<file path="src/rtl/sph_pkg.sv">
// ----------------------------------------------------------------------------
// sph_pkg
// Shared types and constants for the SPH particle pipeline.
//   SPH_DATA_WIDTH : default width of one fp16 field
//   task_type_e    : kind of sub-step a pass computes (density or force)
//   particle_t     : one particle BRAM word {x, p, rho}
//   task_t         : one pair task sent to compute {x_i, x_j, p_i, p_j, rho_j}
//   ST_*           : pair_dispatcher FSM state encodings
// ----------------------------------------------------------------------------
package sph_pkg;

    localparam int SPH_DATA_WIDTH = 16;

    typedef enum logic [1:0] {
        TASK_DENSITY = 2'b00,
        TASK_FORCE   = 2'b01
    } task_type_e;

    typedef struct packed {
        logic [SPH_DATA_WIDTH-1:0] x;
        logic [SPH_DATA_WIDTH-1:0] p;
        logic [SPH_DATA_WIDTH-1:0] rho;
    } particle_t;

    typedef struct packed {
        logic [SPH_DATA_WIDTH-1:0] x_i;
        logic [SPH_DATA_WIDTH-1:0] x_j;
        logic [SPH_DATA_WIDTH-1:0] p_i;
        logic [SPH_DATA_WIDTH-1:0] p_j;
        logic [SPH_DATA_WIDTH-1:0] rho_j;
    } task_t;

    // Dispatcher FSM encodings, kept as plain constants so the state register
    // reads the same in older tools and waveform viewers.
    localparam logic [2:0] ST_IDLE    = 3'd0;
    localparam logic [2:0] ST_FETCH_I = 3'd1;
    localparam logic [2:0] ST_ISSUE   = 3'd2;
    localparam logic [2:0] ST_DRAIN   = 3'd3;
    localparam logic [2:0] ST_WRITE   = 3'd4;
    localparam logic [2:0] ST_DONE    = 3'd5;

endpackage

</file>
<file path="src/rtl/pair_dispatcher_rd_valid_pipe.sv">
// ----------------------------------------------------------------------------
// rd_valid_pipe
// Shift register that follows each particle BRAM read through the memory's
// read latency, so the dispatcher knows which cycles carry valid rd_data.
// Ports:
//   clk_in     in  : system clock
//   rst        in  : synchronous active-high reset, clears all in-flight flags
//   in_valid   in  : a read address is being presented this cycle
//   tail_valid out : rd_data this cycle belongs to a tracked read
//   empty      out : no tracked reads in flight
// ----------------------------------------------------------------------------
module rd_valid_pipe
    import sph_pkg::*;
#(
    parameter int RD_LATENCY = 2
) (
    input  logic clk_in,
    input  logic rst,
    input  logic in_valid,
    output logic tail_valid,
    output logic empty
);

    logic [RD_LATENCY-1:0] stage_q;
    logic [RD_LATENCY-1:0] stage_d;

    generate
        for (genvar gi = 0; gi < RD_LATENCY; gi++) begin : g_stage
            if (gi == 0) begin : g_head
                assign stage_d[gi] = in_valid;
            end else begin : g_body
                assign stage_d[gi] = stage_q[gi-1];
            end
        end
    endgenerate

    always_ff @(posedge clk_in) begin
        if (rst) begin
            stage_q <= '0;
        end else begin
            stage_q <= stage_d;
        end
    end

    // A read issued in cycle t sets stage 0 in t+1 and reaches the last stage
    // in t+RD_LATENCY, exactly when its data is on rd_data.
    assign tail_valid = stage_q[RD_LATENCY-1];
    assign empty      = ~|stage_q;

endmodule

</file>
<file path="src/rtl/pair_dispatcher.sv">
// ----------------------------------------------------------------------------
// pair_dispatcher
// Upstream task generator for the SPH compute stage. One pass walks every
// particle i; for each i it streams all j (self-pair included) as packed
// tasks {x_i, x_j, p_i, p_j, rho_j}, waits for compute's per-i result and
// writes it back to the result memory at address i.
// Ports:
//   clk_in, rst               : clock, synchronous active-high reset
//   start, cfg_task_type      : begin a pass (only from idle), pass task type
//   busy, done                : pass in progress / one-cycle completion pulse
//   rd_addr, rd_data          : particle BRAM read port, RD_LATENCY pipelined
//   valid_task, task_type,
//   task_data                 : task stream to compute
//   res_valid, res_data       : per-i result from compute
//   res_busy                  : compute terms in flight (observed only)
//   wr_en, wr_addr, wr_data   : result memory write port
// ----------------------------------------------------------------------------
module pair_dispatcher
    import sph_pkg::*;
#(
    parameter int DATA_WIDTH  = SPH_DATA_WIDTH,
    parameter int N_PARTICLES = 4,
    parameter int ADDR_WIDTH  = 2,
    parameter int RD_LATENCY  = 2
) (
    input  logic                    clk_in,
    input  logic                    rst,
    input  logic                    start,
    input  logic [1:0]              cfg_task_type,
    output logic                    busy,
    output logic                    done,
    output logic [ADDR_WIDTH-1:0]   rd_addr,
    input  logic [3*DATA_WIDTH-1:0] rd_data,
    output logic                    valid_task,
    output logic [1:0]              task_type,
    output logic [5*DATA_WIDTH-1:0] task_data,
    input  logic                    res_valid,
    input  logic [DATA_WIDTH-1:0]   res_data,
    input  logic                    res_busy,
    output logic                    wr_en,
    output logic [ADDR_WIDTH-1:0]   wr_addr,
    output logic [DATA_WIDTH-1:0]   wr_data
);

    localparam logic [ADDR_WIDTH-1:0] LAST_IDX   = ADDR_WIDTH'(N_PARTICLES - 1);
    localparam logic [2:0]            FETCH_LAST = 3'(RD_LATENCY - 1);

    // ------------------------------------------------------------------
    // State
    // ------------------------------------------------------------------
    logic [2:0]              state_q,      state_d;
    logic [ADDR_WIDTH-1:0]   i_q,          i_d;
    logic [ADDR_WIDTH-1:0]   j_q,          j_d;
    logic [2:0]              fetch_cnt_q,  fetch_cnt_d;
    logic [DATA_WIDTH-1:0]   x_i_q,        x_i_d;
    logic [DATA_WIDTH-1:0]   p_i_q,        p_i_d;
    logic [1:0]              task_type_q,  task_type_d;
    logic                    busy_q,       busy_d;
    logic                    done_q,       done_d;
    logic                    valid_task_q, valid_task_d;
    logic [5*DATA_WIDTH-1:0] task_data_q,  task_data_d;
    logic                    wr_en_q,      wr_en_d;
    logic [ADDR_WIDTH-1:0]   wr_addr_q,    wr_addr_d;
    logic [DATA_WIDTH-1:0]   wr_data_q,    wr_data_d;
    logic                    pending_q,    pending_d;

    logic                    issue_rd;
    logic                    tail_valid;
    logic                    pipe_empty;

    logic [DATA_WIDTH-1:0]   rd_x;
    logic [DATA_WIDTH-1:0]   rd_p;
    logic [DATA_WIDTH-1:0]   rd_rho;

    assign rd_x   = rd_data[3*DATA_WIDTH-1:2*DATA_WIDTH];
    assign rd_p   = rd_data[2*DATA_WIDTH-1:DATA_WIDTH];
    assign rd_rho = rd_data[DATA_WIDTH-1:0];

    // Compute occupancy never throttles the dispatcher; it is only brought
    // in so it is visible alongside the task stream.
    logic unused_res_busy;
    assign unused_res_busy = res_busy;

    // ------------------------------------------------------------------
    // In-flight read tracker
    // ------------------------------------------------------------------
    rd_valid_pipe #(
        .RD_LATENCY (RD_LATENCY)
    ) u_rd_valid_pipe (
        .clk_in     (clk_in),
        .rst        (rst),
        .in_valid   (issue_rd),
        .tail_valid (tail_valid),
        .empty      (pipe_empty)
    );

    // ------------------------------------------------------------------
    // Next-state logic
    // ------------------------------------------------------------------
    always_comb begin
        state_d     = state_q;
        i_d         = i_q;
        j_d         = j_q;
        fetch_cnt_d = fetch_cnt_q;
        x_i_d       = x_i_q;
        p_i_d       = p_i_q;
        task_type_d = task_type_q;
        task_data_d = task_data_q;
        wr_data_d   = wr_data_q;
        pending_d   = pending_q;
        issue_rd    = 1'b0;

        // The per-i result can overtake the tail of the task stream, so it is
        // accepted in ISSUE as well as DRAIN. Only the first result for an i
        // is kept; a second one before the write-back is dropped.
        if ((state_q == ST_ISSUE || state_q == ST_DRAIN) && res_valid && !pending_q) begin
            pending_d = 1'b1;
            wr_data_d = res_data;
        end

        case (state_q)
            ST_IDLE: begin
                if (start) begin
                    task_type_d = cfg_task_type;
                    i_d         = '0;
                    j_d         = '0;
                    fetch_cnt_d = '0;
                    state_d     = ST_FETCH_I;
                end
            end

            // rd_addr holds i for RD_LATENCY cycles; the word for i lands on
            // rd_data in the first ISSUE cycle, where it is latched.
            ST_FETCH_I: begin
                if (fetch_cnt_q == FETCH_LAST) begin
                    j_d     = '0;
                    state_d = ST_ISSUE;
                end else begin
                    fetch_cnt_d = fetch_cnt_q + 3'd1;
                end
            end

            ST_ISSUE: begin
                issue_rd = 1'b1;
                if (j_q == '0) begin
                    x_i_d = rd_x;
                    p_i_d = rd_p;
                end
                // j stops at N-1 rather than wrapping.
                if (j_q == LAST_IDX) begin
                    state_d = ST_DRAIN;
                end else begin
                    j_d = j_q + 1'b1;
                end
            end

            ST_DRAIN: begin
                if (pipe_empty && (pending_q || res_valid)) begin
                    state_d = ST_WRITE;
                end
            end

            ST_WRITE: begin
                pending_d = 1'b0;
                if (i_q == LAST_IDX) begin
                    state_d = ST_DONE;
                end else begin
                    i_d         = i_q + 1'b1;
                    fetch_cnt_d = '0;
                    state_d     = ST_FETCH_I;
                end
            end

            ST_DONE: begin
                state_d = ST_IDLE;
            end

            default: begin
                state_d = ST_IDLE;
            end
        endcase

        // Task output is registered one cycle after the matching rd_data.
        valid_task_d = tail_valid;
        if (tail_valid) begin
            task_data_d = {x_i_q, rd_x, p_i_q, rd_p, rd_rho};
        end

        // Strobes are registered so they line up with the state they belong to.
        wr_en_d   = (state_d == ST_WRITE);
        wr_addr_d = (state_d == ST_WRITE) ? i_q : wr_addr_q;
        done_d    = (state_d == ST_DONE);
        busy_d    = (state_d != ST_IDLE);
    end

    // ------------------------------------------------------------------
    // Registers
    // ------------------------------------------------------------------
    always_ff @(posedge clk_in) begin
        if (rst) begin
            state_q      <= ST_IDLE;
            i_q          <= '0;
            j_q          <= '0;
            fetch_cnt_q  <= '0;
            x_i_q        <= '0;
            p_i_q        <= '0;
            task_type_q  <= '0;
            busy_q       <= 1'b0;
            done_q       <= 1'b0;
            valid_task_q <= 1'b0;
            task_data_q  <= '0;
            wr_en_q      <= 1'b0;
            wr_addr_q    <= '0;
            wr_data_q    <= '0;
            pending_q    <= 1'b0;
        end else begin
            state_q      <= state_d;
            i_q          <= i_d;
            j_q          <= j_d;
            fetch_cnt_q  <= fetch_cnt_d;
            x_i_q        <= x_i_d;
            p_i_q        <= p_i_d;
            task_type_q  <= task_type_d;
            busy_q       <= busy_d;
            done_q       <= done_d;
            valid_task_q <= valid_task_d;
            task_data_q  <= task_data_d;
            wr_en_q      <= wr_en_d;
            wr_addr_q    <= wr_addr_d;
            wr_data_q    <= wr_data_d;
            pending_q    <= pending_d;
        end
    end

    // ------------------------------------------------------------------
    // Outputs
    // ------------------------------------------------------------------
    // Read address is decoded from the counters: j while streaming pairs,
    // otherwise i (covers FETCH_I, and is 0 out of reset).
    assign rd_addr    = (state_q == ST_ISSUE) ? j_q : i_q;
    assign busy       = busy_q;
    assign done       = done_q;
    assign valid_task = valid_task_q;
    assign task_type  = task_type_q;
    assign task_data  = task_data_q;
    assign wr_en      = wr_en_q;
    assign wr_addr    = wr_addr_q;
    assign wr_data    = wr_data_q;

endmodule

</file>
<file path="config.mk">
export PLATFORM = ihp-sg13g2
export DESIGN_NAME = pair_dispatcher
export DESIGN_NICKNAME = d
export VERILOG_FILES = /design/src/rtl/sph_pkg.sv /design/src/rtl/pair_dispatcher_rd_valid_pipe.sv /design/src/rtl/pair_dispatcher.sv
export SDC_FILE = /design/constraint.sdc
export NUM_CORES = 1
export LEC_CHECK = 0
export ABC_CLOCK_PERIOD_IN_PS = 1100
export BUFFER_PORTS_ARGS = -buffer_cell sg13g2_buf_4
export CORE_AREA = 20 20 247 160
export CTS_CLUSTER_DIAMETER = 50
export DETAILED_ROUTE_END_ITERATION = 10
export DIE_AREA = 0 0 267 180
export PLACE_DENSITY = 0.67
export SLEW_MARGIN = 20
export SYNTH_ARGS = -nofsm -noshare
export SYNTH_HDL_FRONTEND = slang
export SYNTH_SLANG_ARGS = --single-unit
</file>
<file path="constraint.sdc">
create_clock -name clk_in -period 1.1 [get_ports clk_in]
set_clock_uncertainty 0.1 [all_clocks]
set_input_delay 0.055 -clock clk_in [delete_from_list [all_inputs] [get_ports clk_in]]
set_output_delay 0.055 -clock clk_in [all_outputs]
set_load 0.005 [all_outputs]
</file>
==> summary.log <==
[timing] worst-margin pin slew 0.223 ns
[logic_synthesis] number of instances in the synthesized netlist 688
[clock_network] CTS tree done
[logic_synthesis] total number of yosys warnings 1
[routing] routed wire length 28800 um
[routing] average routed wire per standard cell 23.7 um
[grt] initial antenna violation count 0
[worst_setup_path] category of the most critical setup path reg2out
[floorplanning] total die area 48100 um^2
[place] instance count after placement with tap cells included 1057
[layout] diode insertion count for antenna repair 0
[logic_synthesis] library cell occupying the most area in the post-synthesis netlist sg13g2_dfrbpq_1
[worst_setup_path] nature of the critical path endpoint output pin
[hold_path] worst min-delay path category in2reg
[place] HPWL after detailed placement 21000 um
[timing] max frequency 810 MHz
[place] number of input and output port buffers inserted 175
[clock_network] number of buffers created by CTS 49
[timing] Period Utilization, post-route 1.12
[logic_synthesis] compound-gate portion of the synthesized area 0.129
[logic_synthesis] dominant register cell in the synthesized netlist sg13g2_dfrbpq_1
[routing] residual antenna-violating net count after detailed routing 0
[floorplanning] DIE WIDTH 267 um
[logic_synthesis] main combinational cell family by area after synthesis simple AND/OR/NAND/NOR gates
[routing] number of vias per cell after detailed routing 4.89
[status] status finished with violations
[layout] layout cell share with drive strength beyond 1 0.315
[logic_synthesis] simple-gate share of the synthesized area 0.220
[worst_setup_path] cells on worst reg2reg path 9
[logic_synthesis] mean post-synth cell area 17.8 um^2
[timing] worst path setup slack after routing -0.134 ns
[worst_setup_path] CP Max Fanout 2
[clock_network] clock root buffer master sg13g2_buf_8
[floorplanning] number of standard-cell rows in the floorplan 36
[hold_path] hold path depth 4
[job] number of maximum-capacitance constraint violations 0
[layout] synth-to-layout area growth 61.6%
[clock_network] TritonCTS Sinks 149
[routing] DRT iter0 DRCs 154
[clock_network] maximum level of the CTS H-tree 5
[timing] minimum clock period after layout 1.23 ns
[place] global placer's final weighted congestion 0.541
[logic_synthesis] ranking of synthesized cells by area sg13g2_dfrbpq_1, sg13g2_nand2_1, sg13g2_a21oi_1, sg13g2_nand2b_1, sg13g2_a21oi_2
[routing] number of optimization iterations in the first detailed-route pass 4
[worst_setup_path] capture point of the worst reg-to-reg path wr_data[1]$_SDFFE_PP0P_
[timing] worst-case hold slack 0.141 ns
[logic_synthesis] share of cell area taken by muxes after synthesis 0.0104
[timing] aggregate negative setup slack -4.05 ns
[worst_setup_path] Worst EP arrival 1.08 ns
[worst_setup_path] reg-to-reg critical path startpoint state_q[2]$_SDFF_PP0_
[logic_synthesis] synthesized cell area 12200 um^2
[routing] via count of the routed design 5927
[logic_synthesis] sequential share of the synthesized area 0.597
[worst_setup_path] Crit path required time 0.94 ns
[worst_setup_path] flop-to-flop setup slack -0.11 ns
[timing] final slew viol count 0
[worst_setup_path] CP Launch Type flip-flop
[clock_network] later-pin clock latency in the skew report 0.36 ns
[layout] Final #Nets 1274
[hold_path] hold path start res_data[7]
[grt] pin count of the biggest net entering global routing 17
[pwr] maximum vdd ir drop 55.3 mV
[grt] GRT Total Usage 0.0771
[logic_synthesis] number of different library cells in the post-synthesis netlist 30
[grt] number of global-route vias before repair 6541
[logic_synthesis] post-synth top area share 0.597
[hold_path] worst hold path endpoint wr_data[7]$_SDFFE_PP0P_
[floorplanning] effective utilization at floorplan 0.397
[pwr] total design power 14.6 mW
[floorplanning] ports placed on the boundary 177
[clock_network] clock buffer depth 3
[logic_synthesis] number of storage elements in the synthesis netlist 149
[layout] number of standard cells in the layout, taps in and fillers out 1212
[logic_synthesis] post-synthesis xor/xnor area fraction 0
[timing] unrepaired setup endpoints after global routing yes
[floorplanning] Chip Height 180 um
[timing] final hold violations 0
[floorplanning] Tapcells 0
[timing] total setup violations reported at the end of the flow 56
[routing] Remaining DRCs 0
[pwr] leakage power of the design 870 nW
[layout] Post-Route Utilization 0.641
[status] violations in the final reports fanout limit, setup timing
[timing] number of max-fanout violations in the final report 1
[timing] Max-Slew Margin vs Limit 0.911
[grt] sum of overflow across all layers after global routing 0
[pwr] power density of the placed cells 737 nW/um^2
[grt] wire length of the first global-routing pass 44000 um
[clock_network] CTS clk-pin slew, worst paths 0.03 ns
[floorplanning] placeable core region 30800 um^2
-- layout make-up --
type | instances | area [um^2]
Clock inverter | 11 | 59.9
Fill cell | 1482 | 11100
Tie cell | 149 | 1080
Clock buffer | 49 | 1500
Inverter | 5 | 27.2
Timing Repair Buffer | 370 | 5210
Sequential cell | 149 | 7300
Multi-Input combinational cell | 479 | 4570
-- where the power goes --
part	switching [mW]	internal [mW]
Clock	1.93	4.34
Sequential	0.0256	7.42
Combinational	0.360	0.474
-- worst max-delay path by stage --
stage,from,depth (start not counted),slack (ns),end
floorplan,state_q[2]$_SDFF_PP0_,7,-0.07,x_i_q[10]$_SDFFE_PP0P_
global placement,state_q[2]$_SDFF_PP0_,6,-0.00002,p_i_q[13]$_SDFFE_PP0P_
detailed placement,state_q[2]$_SDFF_PP0_,6,-0.007,x_i_q[2]$_SDFFE_PP0P_
CTS,state_q[2]$_SDFF_PP0_,5,-0.15,rd_addr[1]
global route,state_q[2]$_SDFF_PP0_,5,-0.21,rd_addr[1]
finish,state_q[2]$_SDFF_PP0_,5,-0.13,rd_addr[1]
-- cell families after synthesis --
kind of cell,count (synthesis)
compound gates,153
buf+inv,59
flops,149
mux,7
other cells,1
simple gates,319
-- cells in the mapped netlist (all sizes together) (2+ instances only) --
master and number:
nand2 184, dfrbpq 149, a21oi 134, nand2b 87
buf 54, nor2 13, nor2b 10, o21ai 9
mux2 7, nand3 6, a22oi 5, inv 5
or2 5, nor3 4, a21o 3, nand4 3
a221oi 2, and2 2, and3 2
-- per-stage QoR --
stage / cell area [um^2] / setup slack (ns)
detailed placement: 16300 / -0.00657
finish: 19800 / -0.134
global route: 19800 / -0.209
global placement: 16300 / -0.0000245
floorplan: 13300 / -0.0709
CTS: 19100 / -0.153
-- cells in the final DEF (no fill, tap or decap), drive strengths merged, types with 5 or more instances in the layout --
| cell | count |
|---|---|
| buf | 350 |
| tiehi | 149 |
| dfrbpq | 149 |
| nand2b | 87 |
| o21ai | 9 |
| inv | 16 |
| nand3 | 6 |
| nor2b | 10 |
| nand2 | 184 |
| dlygate4sd3 | 69 |
| a21oi | 134 |
| mux2 | 7 |
| nor2 | 13 |
| a22oi | 5 |
| or2 | 5 |
-- critical path, cell delays in order, from the launching register on --
cell and delay [ns]:
sg13g2_dfrbpq_2 0.18, sg13g2_nand2b_2 0.12, sg13g2_buf_8 0.09, sg13g2_nor2_2 0.07, sg13g2_mux2_1 0.19, sg13g2_buf_4 0.08
-- flip-flops by register name, summed over array words and instances, names as in the netlist, 2 cells and up --
register                 count
fetch_cnt_q                  3
i_q                          2
j_q                          2
p_i_q                       16
state_q                      3
task_data                   80
task_type                    2
u_rd_valid_pipe.stage_q      2
wr_addr                      2
wr_data                     16
x_i_q                       16
-- layer usage --
layer	wire length (um)	share of wire	up-vias	track usage
Metal4	228	0.0079	2	0
Metal1	-	-	3274	-
Metal5	12	0.00042	-	0
Metal2	15900	0.55	2604	0.186
Metal3	12700	0.44	47	0.128
-- repair_timing --
action	4_1_cts	5_1_grt
resized for setup	9	78
setup endpoints to repair	7	71
pin swaps	3	37
setup buffers	7	20
endpoints found under the hold margin	110	0
hold buffers	69	0
No activity file was read; power rests on OpenSTA's default activity.
